**config.mk**
```make
export PLATFORM = asap7
export DESIGN_NAME = obstacle_lane_scroller_flat
export DESIGN_NICKNAME = d
export VERILOG_FILES = /design/src/rtl/obstacle_lane_scroller_if.sv /design/src/rtl/obstacle_lane_scroller.sv /design/src/flat_wrapper.sv
export SDC_FILE = /design/constraint.sdc
export NUM_CORES = 1
export LEC_CHECK = 0
export BUFFER_PORTS_ARGS = -buffer_cell BUFx4_ASAP7_75t_R
export CORE_MARGIN = 1
export CORE_UTILIZATION = 52
export CORNER = TC
export DETAILED_ROUTE_END_ITERATION = 8
export PLACE_DENSITY = 0.8
export SYNTH_ARGS = -nofsm -noshare
export SYNTH_HDL_FRONTEND = slang
export SYNTH_SLANG_ARGS = --single-unit
```
**constraint.sdc**
```tcl
# times in ps, capacitances in fF
create_clock -name clk -period 410 [get_ports clk]
set_input_delay 82 -clock clk [delete_from_list [all_inputs] [get_ports clk]]
set_output_delay 82 -clock clk [all_outputs]
set_load 0.5 [all_outputs]
```
**src/rtl/obstacle_lane_scroller_if.sv**
```systemverilog
// ---------------------------------------------------------------------------
// obstacle_lane_scroller_if
//   Bundles the frame-tick controls and the playfield outputs of the obstacle
//   lane scroller so the draw and collision logic see one bus.
//
//   Controls (master -> slave):
//     update      one-cycle frame tick
//     pause       freeze all lane state
//     speed       requested scroll speed, step = speed + 1
//   Playfield (slave -> master):
//     x_flat      lane i x coordinate at [i*X_W +: X_W]
//     shape_flat  lane i shape code at [2i +: 2]
//     active      lane i obstacle on screen
//     spawn       one-cycle pulse when lane i spawns
//     exit_pulse  one-cycle pulse when lane i leaves the left edge
//     level       current speed-ramp level (0 when the ramp is not built)
// ---------------------------------------------------------------------------
interface obstacle_lane_scroller_if #(
  parameter int NUM_LANES = 3,
  parameter int X_W       = 8,
  parameter int SPEED_W   = 2
);
  logic                     update;
  logic                     pause;
  logic [SPEED_W-1:0]       speed;
  logic [NUM_LANES*X_W-1:0] x_flat;
  logic [NUM_LANES*2-1:0]   shape_flat;
  logic [NUM_LANES-1:0]     active;
  logic [NUM_LANES-1:0]     spawn;
  logic [NUM_LANES-1:0]     exit_pulse;
  logic [SPEED_W-1:0]       level;

  modport master (
    output update, pause, speed,
    input  x_flat, shape_flat, active, spawn, exit_pulse, level
  );

  modport slave (
    input  update, pause, speed,
    output x_flat, shape_flat, active, spawn, exit_pulse, level
  );
endinterface

```
**src/rtl/obstacle_lane_scroller.sv**
```systemverilog
// ---------------------------------------------------------------------------
// obstacle_lane_scroller
//   Multi-lane obstacle generator for the running-man playfield. Every lane
//   owns one obstacle that scrolls left by (speed+1) per frame tick. When it
//   leaves the left edge the lane waits a pseudo-random number of ticks and
//   then respawns at the right edge with a pseudo-random shape. A 16-bit
//   Fibonacci LFSR (taps 16,14,13,11) free-runs every non-reset cycle and
//   supplies both the shape codes and the respawn delays.
//
//   Ports:
//     clk    system clock, all state on the rising edge
//     reset  synchronous, active-high, highest priority
//     bus    obstacle_lane_scroller_if.slave (update/pause/speed in,
//            x_flat/shape_flat/active/spawn/exit_pulse/level out)
//
//   Optional feature (macro OBSTACLE_SPEED_RAMP_EN):
//     counts exits, and every RAMP_COUNT exits raises `level` (saturating).
//     The effective speed becomes max(speed, level). Without the macro no
//     ramp logic is built and level is tied to 0.
// ---------------------------------------------------------------------------
module obstacle_lane_scroller #(
  parameter int          NUM_LANES  = 3,
  parameter int          X_W        = 8,
  parameter int          X_START    = 156,
  parameter int          X_MIN      = 4,
  parameter int          SPEED_W    = 2,
  parameter int          DLY_W      = 3,
  parameter logic [15:0] SEED       = 16'hACE1,
  parameter int          RAMP_COUNT = 8
) (
  input logic                    clk,
  input logic                    reset,
  obstacle_lane_scroller_if.slave bus
);

  localparam logic [X_W-1:0] X_START_C = X_W'(X_START);
  localparam logic [X_W-1:0] X_MIN_C   = X_W'(X_MIN);

  // Elaboration-time guard on the parameter ranges the design supports.
  if (NUM_LANES < 1 || NUM_LANES > 8 || RAMP_COUNT < 1 || SEED == 16'h0000 ||
      X_W <= SPEED_W) begin : g_param_check
    $error("obstacle_lane_scroller: unsupported parameter combination");
  end

  typedef enum logic {HOLD = 1'b0, RUN = 1'b1} lane_state_e;

  // Fibonacci LFSR, taps 16,14,13,11 (bit indices 15,13,12,10), shifting left.
  function automatic logic [15:0] lfsr_next(input logic [15:0] v);
    return {v[14:0], v[15] ^ v[13] ^ v[12] ^ v[10]};
  endfunction

  // Respawn delay: low DLY_W bits of the LFSR rotated right by 4*lane.
  function automatic logic [DLY_W-1:0] dly_from(input logic [15:0] v, input int lane);
    int          r;
    logic [15:0] rot;
    r   = (4 * lane) % 16;
    rot = (v >> r) | (v << ((16 - r) % 16));
    return rot[DLY_W-1:0];
  endfunction

  // Shape code: two LFSR bits picked per lane so lanes decorrelate.
  function automatic logic [1:0] shape_from(input logic [15:0] v, input int lane);
    return {v[(3 * lane + 1) % 16], v[(3 * lane) % 16]};
  endfunction

  // Leftward step with saturation at X_MIN. The difference is formed two bits
  // wider than x and signed so a large step never wraps to a large x.
  function automatic logic [X_W-1:0] sat_step(input logic [X_W-1:0] x,
                                               input logic [SPEED_W:0] step);
    logic signed [X_W+1:0] diff;
    diff = $signed({2'b00, x}) - $signed({{(X_W + 1 - SPEED_W){1'b0}}, step});
    if (diff < $signed({2'b00, X_MIN_C})) begin
      return X_MIN_C;
    end
    return diff[X_W-1:0];
  endfunction

  lane_state_e          state_p1 [NUM_LANES];
  logic [DLY_W-1:0]     dly_p1   [NUM_LANES];
  logic [X_W-1:0]       x_p1     [NUM_LANES];
  logic [1:0]           shape_p1 [NUM_LANES];
  logic [NUM_LANES-1:0] active_p1;
  logic [NUM_LANES-1:0] spawn_p1;
  logic [NUM_LANES-1:0] exit_p1;
  logic [15:0]          lfsr_p1;

  logic                 tick_p0;
  logic [NUM_LANES-1:0] spawn_p0;
  logic [NUM_LANES-1:0] exit_p0;
  logic [SPEED_W-1:0]   eff_speed_p0;
  logic [SPEED_W:0]     step_p0;

  // ---- stage p0: tick qualification and per-lane event decode ----
  always_comb begin
    tick_p0  = bus.update & ~bus.pause;
    spawn_p0 = '0;
    exit_p0  = '0;
    for (int i = 0; i < NUM_LANES; i++) begin
      spawn_p0[i] = tick_p0 && (state_p1[i] == HOLD) && (dly_p1[i] == '0);
      exit_p0[i]  = tick_p0 && (state_p1[i] == RUN) && (x_p1[i] <= X_MIN_C);
    end
  end

`ifdef OBSTACLE_SPEED_RAMP_EN
  // Exit counter wide enough to hold the pre-wrap sum of one tick's exits.
  localparam int CNT_W = $clog2(RAMP_COUNT + NUM_LANES + 1);

  logic [CNT_W-1:0]   ramp_cnt_p1;
  logic [CNT_W-1:0]   exit_sum_p0;
  logic [SPEED_W-1:0] level_p1;

  always_comb begin
    exit_sum_p0 = ramp_cnt_p1;
    for (int i = 0; i < NUM_LANES; i++) begin
      exit_sum_p0 = exit_sum_p0 + CNT_W'(exit_p0[i]);
    end
  end

  // ---- stage p1: ramp counter and level ----
  always_ff @(posedge clk) begin
    if (reset) begin
      ramp_cnt_p1 <= '0;
      level_p1    <= '0;
    end else if (exit_sum_p0 >= CNT_W'(RAMP_COUNT)) begin
      ramp_cnt_p1 <= exit_sum_p0 - CNT_W'(RAMP_COUNT);
      if (level_p1 != '1) begin
        level_p1 <= level_p1 + SPEED_W'(1);
      end
    end else begin
      ramp_cnt_p1 <= exit_sum_p0;
    end
  end

  assign eff_speed_p0 = (bus.speed > level_p1) ? bus.speed : level_p1;
  assign bus.level    = level_p1;
`else
  assign eff_speed_p0 = bus.speed;
  assign bus.level    = '0;
`endif

  assign step_p0 = {1'b0, eff_speed_p0} + (SPEED_W + 1)'(1);

  // ---- stage p1: LFSR, lane FSMs and registered pulses ----
  always_ff @(posedge clk) begin
    if (reset) begin
      lfsr_p1   <= SEED;
      active_p1 <= '0;
      spawn_p1  <= '0;
      exit_p1   <= '0;
      for (int i = 0; i < NUM_LANES; i++) begin
        state_p1[i] <= HOLD;
        dly_p1[i]   <= DLY_W'(i);
        x_p1[i]     <= X_START_C;
        shape_p1[i] <= 2'b00;
      end
    end else begin
      lfsr_p1  <= lfsr_next(lfsr_p1);
      spawn_p1 <= spawn_p0;
      exit_p1  <= exit_p0;
      if (tick_p0) begin
        for (int i = 0; i < NUM_LANES; i++) begin
          case (state_p1[i])
            HOLD: begin
              if (spawn_p0[i]) begin
                state_p1[i]  <= RUN;
                x_p1[i]      <= X_START_C;
                active_p1[i] <= 1'b1;
                shape_p1[i]  <= shape_from(lfsr_p1, i);
              end else begin
                dly_p1[i] <= dly_p1[i] - DLY_W'(1);
              end
            end
            RUN: begin
              if (exit_p0[i]) begin
                // x stays at its last value while the lane idles.
                state_p1[i]  <= HOLD;
                active_p1[i] <= 1'b0;
                dly_p1[i]    <= dly_from(lfsr_p1, i);
              end else begin
                x_p1[i] <= sat_step(x_p1[i], step_p0);
              end
            end
            default: state_p1[i] <= HOLD;
          endcase
        end
      end
    end
  end

  for (genvar g = 0; g < NUM_LANES; g++) begin : g_pack
    assign bus.x_flat[g*X_W +: X_W]   = x_p1[g];
    assign bus.shape_flat[2*g +: 2]   = shape_p1[g];
  end

  assign bus.active     = active_p1;
  assign bus.spawn      = spawn_p1;
  assign bus.exit_pulse = exit_p1;

endmodule

```
**src/flat_wrapper.sv**
```systemverilog
// flat-port wrapper written by rule: the top's interface ports become plain ports
module obstacle_lane_scroller_flat 
#(
  parameter int          NUM_LANES  = 3,
  parameter int          X_W        = 8,
  parameter int          X_START    = 156,
  parameter int          X_MIN      = 4,
  parameter int          SPEED_W    = 2,
  parameter int          DLY_W      = 3,
  parameter logic [15:0] SEED       = 16'hACE1,
  parameter int          RAMP_COUNT = 8
)
  (clk, reset, bus_update, bus_pause, bus_speed, bus_x_flat, bus_shape_flat, bus_active, bus_spawn, bus_exit_pulse, bus_level);
  obstacle_lane_scroller_if #(.NUM_LANES(NUM_LANES), .X_W(X_W), .SPEED_W(SPEED_W)) bus_i ();
  input logic clk;
  input logic reset;
  input wire logic [$bits(bus_i.update)-1:0] bus_update;
  input wire logic [$bits(bus_i.pause)-1:0] bus_pause;
  input wire logic [$bits(bus_i.speed)-1:0] bus_speed;
  output wire logic [$bits(bus_i.x_flat)-1:0] bus_x_flat;
  output wire logic [$bits(bus_i.shape_flat)-1:0] bus_shape_flat;
  output wire logic [$bits(bus_i.active)-1:0] bus_active;
  output wire logic [$bits(bus_i.spawn)-1:0] bus_spawn;
  output wire logic [$bits(bus_i.exit_pulse)-1:0] bus_exit_pulse;
  output wire logic [$bits(bus_i.level)-1:0] bus_level;
  assign bus_i.update = bus_update;
  assign bus_i.pause = bus_pause;
  assign bus_i.speed = bus_speed;
  assign bus_x_flat = bus_i.x_flat;
  assign bus_shape_flat = bus_i.shape_flat;
  assign bus_active = bus_i.active;
  assign bus_spawn = bus_i.spawn;
  assign bus_exit_pulse = bus_i.exit_pulse;
  assign bus_level = bus_i.level;
  obstacle_lane_scroller #(.NUM_LANES(NUM_LANES), .X_W(X_W), .X_START(X_START), .X_MIN(X_MIN), .SPEED_W(SPEED_W), .DLY_W(DLY_W), .SEED(SEED), .RAMP_COUNT(RAMP_COUNT)) u_core (.clk(clk), .reset(reset), .bus(bus_i));
endmodule
```
# After elaboration in Yosys (flattened, before gate mapping)
# Memories as Yosys holds them, arrays and structs flattened.
# Cells that the tools add are included.
classes:
  add_sub_neg: 7
  eq_ne: 6
  div_mod_pow: 0
  mul: 0
  n_reduce_logical: 18
  n_mux: 125
  n_shift: 0
  magnitude_cmp: 6
  n_bitwise: 32
op_table:
  columns: ["cell", "n"]
  rows:
  - ["8-bit two-way mux", 24]
  - ["1-bit two-way mux", 89]
  - ["10-bit by 4-bit less-than comparator with 1-bit output (second input constant)", 3]
  - ["8-bit by 3-bit subtractor with 9-bit output", 3]
  - ["8-bit by 3-bit less-or-equal comparator with 1-bit output (second input constant)", 3]
  - ["1-bit OR", 21]
  - ["3-bit two-way mux", 6]
  - ["1-bit logical AND", 12]
  - ["2-bit by 1-bit inequality test with 1-bit output (second input constant)", 6]
  - ["3-bit logical NOT", 3]
  - ["3-bit AND reduction", 3]
  - ["3-bit by 1-bit subtractor with 3-bit output (second input constant)", 3]
  - ["2-bit two-way mux", 3]
  - ["3-bit by 1-bit OR with 3-bit output (second input constant)", 2]
  - ["1-bit one-hot mux with 2 select lines", 3]
  - ["1-bit inverter", 4]
  - ["2-bit by 1-bit adder with 3-bit output (second input constant)", 1]
  - ["3-bit OR", 1]
  - ["1-bit bitwise XOR", 3]
  - ["1-bit bitwise AND", 1]
totals:
  elab_cells: 204
  ramBits: 42
  romBits: 0
  register_bits: 25
  inputBits: 6
  memories: 4
  output_inout_bits: 41
  latch_bits: 0
memory_table:
  columns: ["name", "depth", "width", "rd", "rd_ports_with_merged_regs", "write_ports", "line", "source"]
  rows:
  - ["u_core.x_p1", 3, 8, 3, 0, 3, "obstacle_lane_scroller.sv:80", "logic [X_W-1:0] x_p1 [NUM_LANES];"]
  - ["u_core.dly_p1", 3, 3, 3, 0, 3, "obstacle_lane_scroller.sv:79", "logic [DLY_W-1:0] dly_p1 [NUM_LANES];"]
  - ["u_core.shape_p1", 3, 2, 3, 0, 3, "obstacle_lane_scroller.sv:81", "logic [1:0] shape_p1 [NUM_LANES];"]
  - ["u_core.state_p1", 3, 1, 3, 0, 3, "obstacle_lane_scroller.sv:78", "lane_state_e state_p1 [NUM_LANES];"]

# Longest topological paths before layout
depth:
  ltp_word: 14
  depth_mapped: 11
  depth_no_buf: 10

# Worst setup path after synthesis
# Ideal clock, no wire load.
synth_path:
  kind: "input to register"
  from: "in bus_speed[0]"
  to: "mem u_core.x_p1[2][6]"
  path_buffers: 1
  required_time_ps: 390.2
  setup_ps: 19.8
  arrival_ps: 412.7
  cell_stages: 11
  setup_slack_ps: -22.6
  cell_sequence: "BUFx3 XOR2x2 INVx1 FAx1 FAx1 INVx1 MAJx2 AND5x1 NOR2x1 AND4x1 AO21x1"
synth_lines:
  columns: ["element", "line", "source"]
  rows:
  - ["start, declared", "flat_wrapper.sv:19", "input wire logic [$bits(bus_i.speed)-1:0] bus_speed;"]
  - ["end, declared", "obstacle_lane_scroller.sv:80", null]

==> results.toml <==
[status]
status = "complete, no violations"

[power_and_ir_drop]
powerDensity_nw_per_um2 = 7210
vdd_drop_max_mv = 2.38
cellLeakagePower_nw = 52.0

[flow_run]
drv_cap = 0

[worst_setup_path]
crit_type = "in -> reg"
crit_slowest_cell = "FAx1"
worstSetupStartpointType = "input pin"
crit_required_ps = 466
critPathMaxFanout = 4
worstPathArrival_ps = 421
cp-end-kind = "flip-flop"
crit_top_cell = "FAx1"
max_stage_delay_ps = 76
crit_path_cell_trace = "BUFx4 -> XOR2x2 -> INVx3 -> FAx1 -> FAx1 -> MAJx2 -> OR3x1 -> NAND2x1 -> OA22x2 -> OAI22x1"

[clocking]
cts_setup_buffers = 0
ctsHtreeMaxLevel = 3
cts_sinks = 67
clockBufferDepth = 2
postCtsHoldBufs = 0
cts_tree = "done"
root_buffer = "BUFx2"
cts_resized = 0
clk_pin_slew_ps = 34
clk_latency_ps = 64
numCtsBuffers = 9

[route]
wirelength_um = 800
wl_per_cell_um = 1.65
routed-wl-m3_um = 382
wl_m4_um = 72
dr.pass1.iters = 4
ant_nets = 0
dr_total_vias = 3207
wl_m2_um = 318
via_per_inst = 6.63
drtIter0Drc = 115
drc = 0

[yosys]
synth_flop_cell = "DFFHQNx1"
synth_compound_area_frac = 0.186
async_reset_ff_frac = 0
netlist_instances = 361
synth_comb_area_leader = "simple AND/OR/NAND/NOR gates"
synth_xor_area_frac = 0.0311
syn_area_sq_um = 46.4
syn_area_per_cell_sq_um = 0.129
synth_adder_area_share = 0.0276
yosysUniqueCellTypes = 34
yosys_warnings = 1
synth-simple-area-share = 0.247
yosysSeqAreaShare = 0.421
synth-seq-cells = 67

[timing]
hold_viol = 0
tightest_slew_ps = 81.1
rsz0062_at_grt = "no"
slew_violations = 0
setup_viol = 0
fin_skew_ps = 6.54
finalCriticalPeriod_ps = 365
clock.fmax_mhz = 2740
fin_crit_sh = 0.890
relSlewSlack = 0.747

[floorplan]
die_y_um = 11.5
ios = 47
die-area_sq_um = 131
initial_core_util = 0.538
core_region_area_sq_um = 86.3
num_rows = 34
die_x_um = 11.5

[global_routing]
grt_max_degree = 17
overflow = 0
groute.usage.overall = 0.0767
grt_pass1_wl_um = 1350
grt_pass1_vias = 2959

[place]
place_inst = 468
hpwlAfterDp_um = 619
gp_congestion = 0.541
io_buffer_count = 44

[finish]
drive_gt1_frac = 0.322
layout_common_cells = "DFFHQNx1 (67), INVx1 (61), BUFx4 (44), NAND2x1 (32), NOR2x1 (22)"
area_growth_pct = 17.2
instances_no_fill = 484
final_common_cell = "DFFHQNx1"
fin_util = 0.631
diodes = 0
layout.nets = 422

[min_path]
min_path_type = "reg -> reg"
logic make-up (layout without fill, tap and decap cells):
logic type / count (synthesis) / after routing
buffers and inverters: 77 / 131
flip-flops: 67 / 67
XOR/XNOR: 9 / 9
other: 1 / 2
AO/OA/AOI/OAI: 76 / 76
AND/OR/NAND/NOR: 124 / 124
adder cells (fa/ha/maj): 7 / 7
Yosys cell counts, types with 3 or more instances:
master	n	area, sq um
OR3x1	9	0.787
FAx1	5	1.02
AND3x1	15	1.31
AND4x1	6	0.612
NAND2x1	32	2.80
OA211x2	14	1.63
XNOR2x2	6	0.962
OAI21x1	11	1.28
AND2x2	16	1.40
INVx1	62	2.71
OR4x1	7	0.714
NOR2x1	23	2.01
OA22x2	3	0.437
AO21x1	20	1.75
OR2x2	9	0.787
DFFHQNx1	67	19.5
OA21x2	6	0.612
OAI22x1	4	0.583
BUFx3	3	0.262
AO221x1	3	0.437
AO32x1	4	0.467
BUFx2	10	0.729
XOR2x2	3	0.481
AOI21x1	8	0.933
stage by stage:
step                TNS, ps  hold slack [ps]  area, sq um  power, mW  setup slack (ps)
detailed placement     -102             47.7         52.7      0.265             -17.2
global placement      -13.0             46.2         52.7      0.264             -3.70
CTS                       0             41.0         54.4      0.394              47.4
floorplan                 0             45.7         46.8      0.254              2.38
global route              0             41.3         54.4      0.402              32.9
finish                    0             41.1         54.4      0.392              45.2
critical path: cells and delay by family:
kind                       cells  cell delay, ps
AOI/OAI and AO/OA              2              42
xor gates and xnor gates       1              39
and+or+nand+nor                2              69
adders and majority gates      3             150
buffers and inverters          2              37
path summary, 6_finish.rpt:
check / start / to / slack (ps) / depth (start not counted)
worst max-delay path: bus_speed[0] / u_core.x_p1[1][5] / 45 / 10
worst min-delay path: u_core.lfsr_p1[14] / u_core.lfsr_p1[15] / 41 / 1
worst max register to register: u_core.x_p1[1][0] / u_core.x_p1[1][5] / 46 / 8
worst min register to register: u_core.lfsr_p1[14] / u_core.lfsr_p1[15] / 41 / 1
report_power, final:
| group | switching [mW] | leakage [nW] | internal, mW |
|---|---|---|---|
| registers | 0.00631 | 14.7 | 0.201 |
| logic | 0.0246 | 35.2 | 0.0248 |
| clock network | 0.0698 | 2.05 | 0.0658 |
| total | 0.101 | 52.0 | 0.291 |
sequential cells by signal, summed over array words and instances (netlist names):
signal,count
u_core.state_p1,3
u_core.x_p1,24
u_core.dly_p1,9
u_core.bus.exit_pulse,3
u_core.bus.active,3
u_core.shape_p1,6
u_core.lfsr_p1,16
u_core.bus.spawn,3
layout make-up:
cell class                      instances  area (sq um)
Inverter                               62          2.74
Sequential cell                        67          19.5
Tap cell                               68          1.98
Timing Repair Buffer                   53          5.28
Tie cell                                2        0.0875
Clock buffer                           14          1.52
Fill cell                             460          31.8
Multi-Input combinational cell        216          23.1
Clock inverter                          2         0.175
metal layers:
layer | up-vias | part of all wire | global-route usage
M7 | - | 0 | 0
M6 | 0 | 0 | 0
M5 | 0 | 0.034 | 0.0302
M4 | 34 | 0.090 | 0.0243
M3 | 176 | 0.48 | 0.147
M2 | 1719 | 0.40 | 0.174
M1 | 1278 | - | -
Note: power is estimated with default switching activity, not from simulation.
